**src/rtl/lsu_pkg.sv**
```systemverilog
// Shared encodings for the load/store unit: access sizes, FSM states, default DMEM depth.
package lsu_pkg;

  localparam int DMEM_WORDS_LOG2_DEF = 8;

  typedef enum logic [1:0] {
    SIZE_BYTE = 2'b00,
    SIZE_HALF = 2'b01,
    SIZE_WORD = 2'b10,
    SIZE_RSVD = 2'b11
  } size_e;

  typedef enum logic [2:0] {
    IDLE,
    LOAD,
    RMW_READ,
    WRITE,
    RESP
  } state_e;

endpackage

```
**src/rtl/lsu_if.sv**
```systemverilog
// Pipeline request/response handshake plus the DMEM pin bundle seen by the load/store unit.
interface lsu_if;

  logic        LSU_req_valid;
  logic        LSU_req_ready;
  logic        LSU_req_write;
  logic [1:0]  LSU_req_size;
  logic        LSU_req_signed;
  logic [31:0] LSU_req_addr;
  logic [31:0] LSU_req_wdata;
  logic        LSU_resp_valid;
  logic [31:0] LSU_resp_rdata;
  logic        LSU_resp_err;
  logic [31:0] DMEM_address;
  logic [31:0] DMEM_data_in;
  logic        DMEM_mem_write;
  logic        DMEM_mem_read;
  logic [31:0] DMEM_data_out;

  modport slave (
    input  LSU_req_valid, LSU_req_write, LSU_req_size, LSU_req_signed,
    input  LSU_req_addr, LSU_req_wdata, DMEM_data_out,
    output LSU_req_ready, LSU_resp_valid, LSU_resp_rdata, LSU_resp_err,
    output DMEM_address, DMEM_data_in, DMEM_mem_write, DMEM_mem_read
  );

  modport master (
    output LSU_req_valid, LSU_req_write, LSU_req_size, LSU_req_signed,
    output LSU_req_addr, LSU_req_wdata, DMEM_data_out,
    input  LSU_req_ready, LSU_resp_valid, LSU_resp_rdata, LSU_resp_err,
    input  DMEM_address, DMEM_data_in, DMEM_mem_write, DMEM_mem_read
  );

endinterface

```
**src/rtl/lsu_align.sv**
```systemverilog
// Little-endian lane handling: load extraction with sign/zero extension, and sub-word store merge.
module lsu_align
  import lsu_pkg::*;
(
  input  logic [1:0]  size_i,
  input  logic        sgn_i,
  input  logic [1:0]  lane_i,
  input  logic [31:0] rword_i,
  input  logic [31:0] wdata_i,
  output logic [31:0] ldata_o,
  output logic [31:0] mword_o
);

  logic signed [7:0]  lane_b;
  logic signed [15:0] lane_h;
  logic signed [31:0] sext_b;
  logic signed [31:0] sext_h;

  assign lane_b = rword_i[{lane_i, 3'b000} +: 8];
  assign lane_h = lane_i[1] ? rword_i[31:16] : rword_i[15:0];
  assign sext_b = lane_b;
  assign sext_h = lane_h;

  always_comb begin
    ldata_o = 32'd0;
    case (size_i)
      SIZE_BYTE: ldata_o = sgn_i ? sext_b : {24'd0, lane_b};
      SIZE_HALF: ldata_o = sgn_i ? sext_h : {16'd0, lane_h};
      SIZE_WORD: ldata_o = rword_i;
      default:   ldata_o = 32'd0;
    endcase
  end

  // Half lane ignores addr[0], which is how unaligned halves get aligned down.
  always_comb begin
    mword_o = rword_i;
    case (size_i)
      SIZE_BYTE: mword_o[{lane_i, 3'b000} +: 8] = wdata_i[7:0];
      SIZE_HALF: begin
        if (lane_i[1]) mword_o[31:16] = wdata_i[15:0];
        else           mword_o[15:0]  = wdata_i[15:0];
      end
      SIZE_WORD: mword_o = wdata_i;
      default:   mword_o = rword_i;
    endcase
  end

endmodule

```
**src/rtl/lsu.sv**
```systemverilog
// Load/store unit between execute and DMEM; sub-word stores use read-modify-write.
// Define LSU_MISALIGN_TRAP_EN to trap misaligned half/word accesses instead of aligning down.
module lsu
  import lsu_pkg::*;
#(
  parameter int DMEM_WORDS_LOG2 = DMEM_WORDS_LOG2_DEF
) (
  input logic   clk,
  input logic   SYS_reset_n,
  lsu_if.slave  bus
);

  state_e      state_q, state_d;
  logic        accept, range_err, size_err, misalign, req_err;
  logic [31:0] word_idx;

  logic        write_q, sgn_q;
  logic [1:0]  size_q, lane_q;
  logic [31:0] wdata_q;

  logic        mem_read_q, mem_read_d, mem_write_q, mem_write_d;
  logic [31:0] dmem_addr_q, dmem_addr_d, dmem_din_q, dmem_din_d;
  logic        resp_valid_q, resp_valid_d, resp_err_q, resp_err_d;
  logic [31:0] resp_rdata_q, resp_rdata_d;
  logic [31:0] ld_data, merged;

  assign accept    = (state_q == IDLE) && bus.LSU_req_valid;
  assign word_idx  = {{(32 - DMEM_WORDS_LOG2){1'b0}}, bus.LSU_req_addr[DMEM_WORDS_LOG2+1:2]};
  assign range_err = (bus.LSU_req_addr >> (DMEM_WORDS_LOG2 + 2)) != 32'd0;
  assign size_err  = (bus.LSU_req_size == SIZE_RSVD);
`ifdef LSU_MISALIGN_TRAP_EN
  assign misalign  = ((bus.LSU_req_size == SIZE_HALF) && bus.LSU_req_addr[0]) ||
                     ((bus.LSU_req_size == SIZE_WORD) && (bus.LSU_req_addr[1:0] != 2'b00));
`else
  assign misalign  = 1'b0;
`endif
  assign req_err   = range_err | size_err | misalign;

  // Request fields are only meaningful after acceptance, so they carry no reset.
  always_ff @(posedge clk) begin
    if (accept) begin
      write_q <= bus.LSU_req_write;
      size_q  <= bus.LSU_req_size;
      sgn_q   <= bus.LSU_req_signed;
      lane_q  <= bus.LSU_req_addr[1:0];
      wdata_q <= bus.LSU_req_wdata;
    end
  end

  lsu_align u_align (
    .size_i  (size_q),
    .sgn_i   (sgn_q),
    .lane_i  (lane_q),
    .rword_i (bus.DMEM_data_out),
    .wdata_i (wdata_q),
    .ldata_o (ld_data),
    .mword_o (merged)
  );

  always_ff @(posedge clk or negedge SYS_reset_n) begin
    if (!SYS_reset_n) state_q <= IDLE;
    else              state_q <= state_d;
  end

  always_comb begin
    state_d = state_q;
    case (state_q)
      IDLE: begin
        if (bus.LSU_req_valid) begin
          if (req_err)                          state_d = RESP;
          else if (!bus.LSU_req_write)          state_d = LOAD;
          else if (bus.LSU_req_size == SIZE_WORD) state_d = WRITE;
          else                                  state_d = RMW_READ;
        end
      end
      LOAD:     state_d = RESP;
      RMW_READ: state_d = WRITE;
      WRITE:    state_d = RESP;
      RESP:     state_d = IDLE;
      default:  state_d = IDLE;
    endcase
  end

  // Outputs are computed from the next state so every strobe comes straight off a flop.
  always_comb begin
    mem_read_d   = (state_d == LOAD) || (state_d == RMW_READ);
    mem_write_d  = (state_d == WRITE);
    resp_valid_d = (state_d == RESP);
    resp_err_d   = accept && req_err;
    resp_rdata_d = (state_q == LOAD) ? ld_data : 32'd0;
    dmem_addr_d  = dmem_addr_q;
    dmem_din_d   = dmem_din_q;
    if (accept && !req_err) begin
      dmem_addr_d = word_idx;
      if (bus.LSU_req_write && (bus.LSU_req_size == SIZE_WORD)) dmem_din_d = bus.LSU_req_wdata;
    end
    if (state_q == RMW_READ) dmem_din_d = merged;
  end

  always_ff @(posedge clk or negedge SYS_reset_n) begin
    if (!SYS_reset_n) begin
      mem_read_q   <= 1'b0;
      mem_write_q  <= 1'b0;
      dmem_addr_q  <= 32'd0;
      dmem_din_q   <= 32'd0;
      resp_valid_q <= 1'b0;
      resp_err_q   <= 1'b0;
      resp_rdata_q <= 32'd0;
    end else begin
      mem_read_q   <= mem_read_d;
      mem_write_q  <= mem_write_d;
      dmem_addr_q  <= dmem_addr_d;
      dmem_din_q   <= dmem_din_d;
      resp_valid_q <= resp_valid_d;
      resp_err_q   <= resp_err_d;
      resp_rdata_q <= resp_rdata_d;
    end
  end

  assign bus.LSU_req_ready  = (state_q == IDLE);
  assign bus.LSU_resp_valid = resp_valid_q;
  assign bus.LSU_resp_err   = resp_err_q;
  assign bus.LSU_resp_rdata = resp_rdata_q;
  assign bus.DMEM_address   = dmem_addr_q;
  assign bus.DMEM_data_in   = dmem_din_q;
  assign bus.DMEM_mem_read  = mem_read_q;
  assign bus.DMEM_mem_write = mem_write_q;

endmodule

```
**src/flat_wrapper.sv**
```systemverilog
// flat-port wrapper written by rule: the top's interface ports become plain ports
module lsu_flat import lsu_pkg::*;
#(
  parameter int DMEM_WORDS_LOG2 = DMEM_WORDS_LOG2_DEF
)
  (clk, SYS_reset_n, bus_LSU_req_valid, bus_LSU_req_write, bus_LSU_req_size, bus_LSU_req_signed, bus_LSU_req_addr, bus_LSU_req_wdata, bus_DMEM_data_out, bus_LSU_req_ready, bus_LSU_resp_valid, bus_LSU_resp_rdata, bus_LSU_resp_err, bus_DMEM_address, bus_DMEM_data_in, bus_DMEM_mem_write, bus_DMEM_mem_read);
  lsu_if bus_i ();
  input logic clk;
  input logic SYS_reset_n;
  input wire logic [$bits(bus_i.LSU_req_valid)-1:0] bus_LSU_req_valid;
  input wire logic [$bits(bus_i.LSU_req_write)-1:0] bus_LSU_req_write;
  input wire logic [$bits(bus_i.LSU_req_size)-1:0] bus_LSU_req_size;
  input wire logic [$bits(bus_i.LSU_req_signed)-1:0] bus_LSU_req_signed;
  input wire logic [$bits(bus_i.LSU_req_addr)-1:0] bus_LSU_req_addr;
  input wire logic [$bits(bus_i.LSU_req_wdata)-1:0] bus_LSU_req_wdata;
  input wire logic [$bits(bus_i.DMEM_data_out)-1:0] bus_DMEM_data_out;
  output wire logic [$bits(bus_i.LSU_req_ready)-1:0] bus_LSU_req_ready;
  output wire logic [$bits(bus_i.LSU_resp_valid)-1:0] bus_LSU_resp_valid;
  output wire logic [$bits(bus_i.LSU_resp_rdata)-1:0] bus_LSU_resp_rdata;
  output wire logic [$bits(bus_i.LSU_resp_err)-1:0] bus_LSU_resp_err;
  output wire logic [$bits(bus_i.DMEM_address)-1:0] bus_DMEM_address;
  output wire logic [$bits(bus_i.DMEM_data_in)-1:0] bus_DMEM_data_in;
  output wire logic [$bits(bus_i.DMEM_mem_write)-1:0] bus_DMEM_mem_write;
  output wire logic [$bits(bus_i.DMEM_mem_read)-1:0] bus_DMEM_mem_read;
  assign bus_i.LSU_req_valid = bus_LSU_req_valid;
  assign bus_i.LSU_req_write = bus_LSU_req_write;
  assign bus_i.LSU_req_size = bus_LSU_req_size;
  assign bus_i.LSU_req_signed = bus_LSU_req_signed;
  assign bus_i.LSU_req_addr = bus_LSU_req_addr;
  assign bus_i.LSU_req_wdata = bus_LSU_req_wdata;
  assign bus_i.DMEM_data_out = bus_DMEM_data_out;
  assign bus_LSU_req_ready = bus_i.LSU_req_ready;
  assign bus_LSU_resp_valid = bus_i.LSU_resp_valid;
  assign bus_LSU_resp_rdata = bus_i.LSU_resp_rdata;
  assign bus_LSU_resp_err = bus_i.LSU_resp_err;
  assign bus_DMEM_address = bus_i.DMEM_address;
  assign bus_DMEM_data_in = bus_i.DMEM_data_in;
  assign bus_DMEM_mem_write = bus_i.DMEM_mem_write;
  assign bus_DMEM_mem_read = bus_i.DMEM_mem_read;
  lsu #(.DMEM_WORDS_LOG2(DMEM_WORDS_LOG2)) u_core (.clk(clk), .SYS_reset_n(SYS_reset_n), .bus(bus_i));
endmodule
```
**config.mk**
```make
export PLATFORM = ihp-sg13g2
export DESIGN_NAME = lsu_flat
export DESIGN_NICKNAME = d
export VERILOG_FILES = /design/src/rtl/lsu_pkg.sv /design/src/rtl/lsu_if.sv /design/src/rtl/lsu_align.sv /design/src/rtl/lsu.sv /design/src/flat_wrapper.sv
export SDC_FILE = /design/constraint.sdc
export NUM_CORES = 1
export LEC_CHECK = 0
export ABC_AREA = 1
export BUFFER_PORTS_ARGS = -buffer_cell sg13g2_buf_1
export CORE_AREA = 20 20 263 205
export CTS_CLUSTER_DIAMETER = 100
export DETAILED_ROUTE_END_ITERATION = 6
export DIE_AREA = 0 0 283 225
export PLACE_DENSITY = 0.53
export SLEW_MARGIN = 20
export SYNTH_ARGS = -nofsm -noshare
export SYNTH_HDL_FRONTEND = slang
export SYNTH_HIERARCHICAL = 1
export SYNTH_SLANG_ARGS = --single-unit
```
**constraint.sdc**
```tcl
create_clock -name clk -period 1.1 [get_ports clk]
set_clock_uncertainty 0.05 [all_clocks]
set_input_delay 0.22 -clock clk [delete_from_list [all_inputs] [get_ports clk]]
set_output_delay 0.22 -clock clk [all_outputs]
set_load 0.1 [all_outputs]
```
==> results of run 1 <==
-- critical path, delay by kind of cell, from the launching register on --
family	cells	cell delay [ns]
AND/OR/NAND/NOR	6	0.41
multiplexers	1	0.11
flip-flops	1	0.21
buffers and inverters	4	0.34
-- power by group through the flow --
stage	clock, W	sequential (W)	combinational (W)
finish	0.00611	0.00592	0.00209
global placement	0	0.00595	0.00170
CTS	0.00618	0.00592	0.00199
global route	0.00642	0.00594	0.00226
floorplan	0	0.00596	0.00104
detailed placement	0	0.00595	0.00172
-- metal layers --
metal / wire length [um] / vias up / track usage
Metal1: - / 3088 / -
Metal2: 16500 / 2470 / 0.150
Metal4: 362 / 0 / 0.000135
Metal5: 0 / - / 0
Metal3: 16600 / 66 / 0.126
-- flip-flops by register name, indices dropped and copies added, names as in the netlist --
name                       cells
u_core/bus.DMEM_data_in       32
u_core/bus.LSU_resp_rdata     32
u_core/wdata_q                32
u_core/bus.DMEM_address        8
u_core/lane_q                  2
u_core/size_q                  2
u_core/state_q                 2
u_core/bus.DMEM_mem_read       1
u_core/bus.DMEM_mem_write      1
u_core/bus.LSU_resp_err        1
u_core/bus.LSU_resp_valid      1
u_core/sgn_q                   1
-- what timing repair did --
item                                    4_1_cts  5_1_grt
endpoints found under the hold margin        36        0
pin swaps                                    54       42
setup buffers                                17       13
resized for setup                           114       90
hold buffers                                 36        0
endpoints found under the setup margin       91      132
-- worst max-delay path by stage --
stage                     cells past startpoint                          end                       from
final                                        11  u_core/bus.DMEM_data_in[31]           u_core/size_q[1]
after global routing                         10  u_core/bus.DMEM_data_in[10]           u_core/size_q[1]
after CTS                                     3            bus_LSU_req_ready  u_core/bus.LSU_resp_valid
after detailed placement                     13  u_core/bus.DMEM_data_in[26]       bus_LSU_req_addr[28]
after global placement                       13   u_core/bus.DMEM_data_in[7]       bus_LSU_req_addr[28]
after floorplan                               9  u_core/bus.DMEM_data_in[10]  u_core/bus.LSU_resp_valid
-- Yosys cell counts --
cell        n  area (sq um)
inv_4       1          10.9
nand4_1     6          65.3
tielo       1          7.26
buf_8       1          23.6
o21ai_1    16           145
nand2b_1    4          36.3
buf_1      44           319
dfrbpq_1  115          5630
inv_2       1          7.26
nor2_1     22           160
a21o_1      2          25.4
nand2_2     6          65.3
a21oi_1     9          81.6
mux2_1     84          1520
buf_2      12           109
nor3_2      1          16.3
a22oi_1    27           293
nand3b_1    2          25.4
nor2b_2     1          12.7
tiehi       1          7.26
nand2_1   166          1200
inv_1      25           136
nand3_1    67           608
nor2_2      5          54.4
buf_4       2          29.0
nor3_1      1          9.07
nor2b_1    33           299
-- through the flow --
stage	utilization	power [W]	cells	TNS, ns	worst slack (ns)
floorplan	-	0.00700	714	-43.06	-0.606
global placement	0.317	0.00765	981	-11.09	-0.240
detailed placement	0.317	0.00766	981	-12.07	-0.253
CTS	0.383	0.0141	1093	-4.34	-0.113
global route	0.396	0.0146	1100	-7.96	-0.187
finish	0.396	0.0141	1100	-4.62	-0.118
-- logic make-up (layout without fill, tap and decap cells) --
family | after synthesis | count (layout)
and+or+nand+nor | 314 | 314
DFF | 115 | 115
buffers and inverters | 86 | 472
muxes | 84 | 84
AOI/OAI and AO/OA | 54 | 54
other | 2 | 61
-- layout make-up --
class,instances,area (sq um),share of cell area
clock buffer,50,1510,0.0868
multi-input combinational,452,4920,0.283
timing repair buffer,382,4640,0.266
sequential,115,5650,0.324
clock inverter,13,70.8,0.00406
tie,61,443,0.0254
inverter,27,172,0.00990
==> flow_summary.json, run 1 <==
{
  "layout_setup_ws_ns": -0.118,
  "drt_iter0_markers": 220,
  "grt_use_total": 0.0685,
  "wl_per_cell_um": 30.4,
  "place_area_sq_mm": 0.0139,
  "grt_pass1_wl_mm": 47.8,
  "cts_tree": "done",
  "p_int_w": 0.0112,
  "grt_max_degree": 17,
  "arrival_ns": 1.43,
  "crit_chain": "inv_4 > nand2_2 > buf_2 > nor2_2 > buf_8 > buf_1 > nand2_1 > nand4_1 > mux2_1 > nand3_1 > nand2_1",
  "final_cell_mix": "buf_1, dfrbpq_1, nand2_1",
  "synth_seq_cells": 115,
  "yosys.area_share.simple": 0.234,
  "hpwl_mm": 27.1,
  "holdPathStages": 2,
  "synth-compound-area-share": 0.0500,
  "p_leak_nw": 1810,
  "grt_pass1_vias": 6197,
  "hold_viol": 0,
  "fin_crit_sh": 1.11,
  "totalWireLength_mm": 33.4,
  "combPwrFrac": 0.148,
  "synthMuxAreaShare": 0.140,
  "rsz0062_at_grt": "true",
  "drive_gt1_frac": 0.288,
  "power_frac_clock": 0.433,
  "postSynthAreaPerCell_sq_um": 16.7,
  "yosysSeqAreaShare": 0.516,
  "cts-htree-levels": 5,
  "num-nets-final": 1191,
  "antenna_cells": 0,
  "fmax_mhz": 821,
  "die_x_um": 283,
  "run_status": "finished, violations left",
  "synth_xor_area_frac": 0,
  "ioPinCount": 204,
  "clkLatencyLatePin_ns": 0.38,
  "synthDistinctLibCells": 27,
  "die_h_um": 225,
  "via_count": 5624,
  "worstMarginPinSlew_ns": 0.227,
  "cp_max_fo": 8,
  "well_tap_count": 0,
  "initial_utilization": 0.248,
  "min_period_ns": 1.22,
  "path_common_cell": "nand2_1",
  "final_common_cell": "buf_1",
  "area_growth_pct": 59.6,
  "holdPathEnd": "u_core/wdata_q[30]",
  "start_kind": "flop",
  "drv_cap": 0,
  "r2r_start": "u_core/size_q[1]",
  "overflow": 0,
  "endpoint_kind": "flop",
  "clockBufferDepth": 3,
  "route.detailed.drc": 0,
  "seqPwrFrac": 0.419,
  "die_area_sq_mm": 0.0637,
  "worstHoldStart": "bus_LSU_req_wdata[30]",
  "synth_comb_area_leader": "simple AND/OR/NAND/NOR gates",
  "hp-class": "input pin to flop",
  "drv_slew": 0,
  "cts_made_buffers": 49,
  "clk_pin_slew_ns": 0.02,
  "reg2regPathDepth": 11,
  "power.share.switching": 0.209,
  "drv_fanout": 1,
  "clock-root-buffer": "buf_8",
  "mappedNetlistArea_sq_mm": 0.0109,
  "dr.pass1.iters": 6,
  "rrSetupSlack_ns": -0.12,
  "hold_ws_ns": 0.0220,
  "cts.sinks": 115,
  "yosys_warnings": 5,
  "vias_per_cell": 5.11,
  "port_buffers": 179,
  "row_count": 48,
  "slowest_stage": "dfrbpq_2",
  "finalSetupViolations": 58,
  "slowest_delay_ns": 0.21,
  "final_area_sq_mm": 0.0174,
  "powerDensity_mw_per_mm2": 811,
  "violations": "fanout limit, setup timing",
  "gp_congestion": 0.591,
  "max-vdd-ir-drop_mv": 14.0,
  "switchingPower_w": 0.00295,
  "critical_path_class": "flop to flop",
  "critPathRequiredTime_ns": 1.31,
  "syn_inst": 655,
  "fill_cells": 2770,
  "maxSlewHeadroom": 0.910,
  "r2r-end": "u_core/bus.DMEM_data_in[31]",
  "core_sq_mm": 0.0440,
  "ant_nets": 0,
  "antenna_found_initial": 0
}
Note: power is estimated with default switching activity, not from simulation.
==> inputs of run 2 (changes only) <==
--- a/config.mk
+++ b/config.mk
@@ -7,11 +7,11 @@
 export LEC_CHECK = 0
 export ABC_AREA = 1
 export BUFFER_PORTS_ARGS = -buffer_cell sg13g2_buf_1
-export CORE_AREA = 20 20 263 205
+export CORE_AREA = 20 20 196 155
 export CTS_CLUSTER_DIAMETER = 100
 export DETAILED_ROUTE_END_ITERATION = 6
-export DIE_AREA = 0 0 283 225
-export PLACE_DENSITY = 0.53
+export DIE_AREA = 0 0 216 175
+export PLACE_DENSITY = 0.85
 export SLEW_MARGIN = 20
 export SYNTH_ARGS = -nofsm -noshare
 export SYNTH_HDL_FRONTEND = slang
==> flow_summary.json, run 2 (synthesis results as in run 1) <==
{
  "reg2regPathDepth": 10,
  "combPwrFrac": 0.153,
  "die_h_um": 175,
  "grt_pass1_wl_mm": 47.5,
  "drv_fanout": 1,
  "hold_viol": 0,
  "cts.sinks": 115,
  "antenna_cells": 0,
  "clkLatencyLatePin_ns": 0.36,
  "cts_made_buffers": 49,
  "p_int_w": 0.0112,
  "worstHoldStart": "bus_LSU_req_wdata[11]",
  "drt_iter0_markers": 449,
  "drv_slew": 0,
  "rrSetupSlack_ns": -0.22,
  "wl_per_cell_um": 30.6,
  "switchingPower_w": 0.00304,
  "endpoint_kind": "flop",
  "die_area_sq_mm": 0.0378,
  "rsz0062_at_grt": "true",
  "grt_pass1_vias": 6268,
  "core_sq_mm": 0.0232,
  "grt_max_degree": 17,
  "clockBufferDepth": 3,
  "antenna_found_initial": 0,
  "vias_per_cell": 5.77,
  "drv_cap": 0,
  "seqPwrFrac": 0.417,
  "initial_utilization": 0.469,
  "finalPower_w": 0.0142,
  "place_area_sq_mm": 0.0138,
  "cts_tree": "done",
  "place_ws_ns": -0.232,
  "fmax_mhz": 759,
  "critPathRequiredTime_ns": 1.29,
  "max-vdd-ir-drop_mv": 27.2,
  "area_growth_pct": 54.7,
  "ioPinCount": 204,
  "tns_ns": -6.25,
  "row_count": 35,
  "maxSlewHeadroom": 0.908,
  "cts-htree-levels": 5,
  "run_status": "finished, violations left",
  "clk_pin_slew_ns": 0.02,
  "arrival_ns": 1.51,
  "overflow": 0,
  "dr.pass1.iters": 5,
  "powerDensity_mw_per_mm2": 843,
  "drive_gt1_frac": 0.265,
  "r2r_start": "u_core/lane_q[1]",
  "start_kind": "flop",
  "p_leak_nw": 576,
  "critical_path_class": "flop to flop",
  "holdPathStages": 2,
  "ant_nets": 0,
  "num-nets-final": 1177,
  "hold_ws_ns": 0.0223,
  "hp-class": "input pin to flop",
  "route.detailed.drc": 0,
  "holdPathEnd": "u_core/wdata_q[11]",
  "die_x_um": 216,
  "fin_crit_sh": 1.20,
  "gp_congestion": 0.599,
  "grt_use_total": 0.112,
  "power.share.switching": 0.214,
  "worstMarginPinSlew_ns": 0.230,
  "via_count": 6271,
  "layout_setup_ws_ns": -0.218,
  "totalWireLength_mm": 33.3,
  "well_tap_count": 0,
  "min_period_ns": 1.32,
  "hpwl_mm": 23.9,
  "finalSetupViolations": 63,
  "r2r-end": "u_core/bus.DMEM_data_in[10]",
  "final_cell_mix": "buf_1, nand2_1, dfrbpq_1",
  "violations": "fanout limit, setup timing",
  "cp_max_fo": 5,
  "clock-root-buffer": "buf_8",
  "power_frac_clock": 0.430,
  "final_common_cell": "buf_1",
  "final_area_sq_mm": 0.0169,
  "port_buffers": 179
}
==> run 2: cell types whose count changed in the layout (fill, tap and decap cells not counted), moves of 3 or more <==
cell           change
buf_2              +6
a21oi_2            -3
nand2_2           -21
inv_4              +3
buf_4              +8
buf_8             -20
nand2_1           +21
a21oi_1            +3
dlygate4sd3_1     -10
==> run 2: repair_timing <==
| action | in CTS | in global routing |
|---|---|---|
| setup endpoints to repair | 79 | 107 |
| setup buffers | 21 | 13 |
| hold buffers | 26 | 0 |
| gates cloned | 0 | 0 |
| gates resized for setup | 88 | 69 |
| pin swaps | 74 | 32 |
| endpoints found under the hold margin | 26 | 0 |
==> run 2: critical path, cell delays in order (launching register included) <==
cell      delay, ns
dfrbpq_2       0.22
buf_1          0.09
nor2_2         0.09
nand2_1        0.13
buf_1          0.12
nand2b_1       0.05
a21oi_1        0.06
a21oi_1        0.10
mux2_1         0.13
nand3_1        0.10
nand2_1        0.06
==> run 2: cell type report <==
class,instances,area [sq um]
Multi-Input combinational cell,452,4830
Inverter,27,187
Sequential cell,115,5650
Fill cell,943,6360
Timing Repair Buffer,368,4190
Clock buffer,50,1510
Tie cell,61,443
Clock inverter,13,70.8
==> run 2: layer usage <==
| layer | share of wire | wire, um | global-route usage | vias to the layer above |
|---|---|---|---|---|
| Metal5 | 0.0015 | 49 | 0 | - |
| Metal4 | 0.051 | 1710 | 0.00460 | 8 |
| Metal3 | 0.43 | 14300 | 0.177 | 259 |
| Metal2 | 0.52 | 17200 | 0.280 | 2933 |
| Metal1 | - | - | - | 3071 |
==> run 2: how the worst max path moves through the flow <==
stage / from / end / slack (ns) / cells after the start
3_5_place_dp: bus_LSU_req_addr[21] / u_core/bus.DMEM_data_in[0] / -0.23 / 12
5_1_grt: u_core/lane_q[1] / u_core/bus.DMEM_data_in[14] / -0.26 / 10
6_report: u_core/lane_q[1] / u_core/bus.DMEM_data_in[10] / -0.22 / 10
2_1_floorplan: u_core/bus.LSU_resp_valid / u_core/bus.DMEM_data_in[10] / -0.61 / 9
3_3_place_gp: bus_LSU_req_addr[30] / u_core/bus.DMEM_data_in[15] / -0.18 / 12
4_1_cts: u_core/bus.LSU_resp_valid / bus_LSU_req_ready / -0.08 / 3
==> run 2: per-stage QoR <==
stage | instances | utilization
final | 1086 | 0.726
after global routing | 1086 | 0.726
after global placement | 968 | 0.592
after CTS | 1078 | 0.706
after floorplan | 714 | -
after detailed placement | 969 | 0.592
==> run 2: power groups by stage <==
stage / clock network [W] / registers (W) / logic [W]
CTS: 0.00611 / 0.00592 / 0.00193
global route: 0.00639 / 0.00595 / 0.00230
finish: 0.00612 / 0.00594 / 0.00218
floorplan: 0 / 0.00596 / 0.00104
detailed placement: 0 / 0.00595 / 0.00166
global placement: 0 / 0.00594 / 0.00162
==> inputs of run 3 (changes only) <==
--- a/config.mk
+++ b/config.mk
@@ -17,3 +17,4 @@
 export SYNTH_HDL_FRONTEND = slang
 export SYNTH_HIERARCHICAL = 1
 export SYNTH_SLANG_ARGS = --single-unit
+export TNS_END_PERCENT = 50
==> flow_summary.json, run 3 (synthesis results as in run 1) <==
{
  "run_status": "finished, violations left",
  "violations": "fanout limit, setup timing",
  "die_x_um": 216,
  "cts_made_buffers": 49,
  "combPwrFrac": 0.140,
  "final_common_cell": "buf_1",
  "powerDensity_mw_per_mm2": 845,
  "place_ws_ns": -0.554,
  "start_kind": "flop",
  "drv_slew": 0,
  "arrival_ns": 1.47,
  "fin_util": 0.710,
  "max-vdd-ir-drop_mv": 15.7,
  "fin_crit_sh": 1.16,
  "grt_pass1_wl_mm": 45.4,
  "path_common_cell": "nand2_1",
  "switchingPower_w": 0.00292,
  "seqPwrFrac": 0.424,
  "cts.sinks": 115,
  "clock-root-buffer": "buf_8",
  "clk_pin_slew_ns": 0.02,
  "via_count": 6040,
  "slowest_stage": "nand4_1",
  "dr.pass1.iters": 4,
  "fmax_mhz": 784,
  "initial_utilization": 0.469,
  "hp-class": "input pin to flop",
  "overflow": 0,
  "slowest_delay_ns": 0.22,
  "worstMarginPinSlew_ns": 0.243,
  "grt_pass1_vias": 6082,
  "port_buffers": 179,
  "drt_iter0_markers": 410,
  "row_count": 35,
  "place_area_sq_mm": 0.0137,
  "metal3_length_mm": 14.0,
  "hold_viol": 0,
  "clkLatencyLatePin_ns": 0.37,
  "cts_tree": "done",
  "final_area_sq_mm": 0.0165,
  "die_area_sq_mm": 0.0378,
  "p_int_w": 0.0110,
  "drive_gt1_frac": 0.270,
  "p_leak_nw": 579,
  "critical_path_class": "flop to flop",
  "cts-htree-levels": 5,
  "finalSetupViolations": 73,
  "final_cell_mix": "buf_1, nand2_1, dfrbpq_1",
  "placedCellCount": 967,
  "core_sq_mm": 0.0232,
  "antenna_cells": 0,
  "endpoint_kind": "flop",
  "gp_congestion": 0.607,
  "ioPinCount": 204,
  "totalWireLength_mm": 32.1,
  "hold_ws_ns": 0.0118,
  "clockBufferDepth": 3,
  "power.share.switching": 0.209,
  "wl_metal4_mm": 1.22,
  "grt_use_total": 0.107,
  "wl_per_cell_um": 29.9,
  "critPathRequiredTime_ns": 1.30,
  "die_h_um": 175,
  "num-nets-final": 1164,
  "route.detailed.drc": 0,
  "vias_per_cell": 5.63,
  "grt_max_degree": 17,
  "area_growth_pct": 51.4,
  "drv_cap": 0,
  "crit_chain": "inv_4 > nand2_2 > inv_2 > o21ai_1 > buf_2 > nand2_1 > nand4_1 > mux2_1 > nand3_1 > nand2_1",
  "well_tap_count": 0,
  "min_period_ns": 1.28,
  "layout_setup_ws_ns": -0.176,
  "rsz0062_at_grt": "true",
  "ant_nets": 0,
  "cp_max_fo": 6,
  "power_frac_clock": 0.435,
  "hpwl_mm": 24.0,
  "stdcell_count": 1073,
  "maxSlewHeadroom": 0.903,
  "drv_fanout": 1,
  "antenna_found_initial": 0,
  "wl_metal2_mm": 16.8
}
[run 3: worst max-delay path, delay by kind of cell, from the launching register on]
family	cells	cell delay (ns)
compound gates	1	0.06
flops	1	0.21
buf+inv	3	0.20
mux	1	0.18
simple gates	5	0.45
[run 3: metrics by stage]
| step | power [W] | setup TNS [ns] |
|---|---|---|
| 2_1_floorplan | 0.00700 | -43.06 |
| 3_3_place_gp | 0.00756 | -8.88 |
| 3_5_place_dp | 0.00761 | -14.82 |
| 4_1_cts | 0.0138 | -4.17 |
| 5_1_grt | 0.0143 | -13.01 |
| 6_report | 0.0140 | -7.81 |
[run 3: layout make-up]
type	instances	area [sq um]
clock buffer	50	1510
clock inverter	13	70.8
fill	1026	6730
inverter	27	172
multi-input combinational	452	4870
sequential	115	5640
tie	61	443
timing repair buffer	355	3800
[run 3: repair_timing]
item                                    CTS  global route
endpoints found under the setup margin   71           107
hold buffers                             22             0
setup buffers                            13            11
resized for setup                        43            88
pin swaps                                20            37
endpoints found under the hold margin    22             0
[run 3: path summary, 6_finish.rpt]
path	start	to	slack, ns	cells past startpoint
max	u_core/size_q[1]	u_core/bus.DMEM_data_in[29]	-0.18	10
min	bus_LSU_req_wdata[16]	u_core/wdata_q[16]	0.01	2
max reg2reg	u_core/size_q[1]	u_core/bus.DMEM_data_in[29]	-0.18	10
min reg2reg	u_core/bus.DMEM_data_in[5]	u_core/bus.DMEM_data_in[5]	0.24	2
max in group asynchronous	SYS_reset_n	u_core/bus.DMEM_address[0]	0.57	3
min in group asynchronous	SYS_reset_n	u_core/bus.LSU_resp_rdata[14]	0.14	2
[run 3: power by group through the flow]
stage / Clock [W] / Combinational [W] / Sequential, W
4_1_cts: 0.00607 / 0.00178 / 0.00591
3_5_place_dp: 0 / 0.00167 / 0.00594
6_report: 0.00608 / 0.00196 / 0.00592
2_1_floorplan: 0 / 0.00104 / 0.00596
3_3_place_gp: 0 / 0.00163 / 0.00593
5_1_grt: 0.00629 / 0.00208 / 0.00593
[run 3: per-layer routing]
layer	share of wire	vias up	track usage
Metal1	-	3035	-
Metal2	0.52	2787	0.266
Metal3	0.44	214	0.172
Metal4	0.038	4	0.00318
Metal5	0.0013	-	0
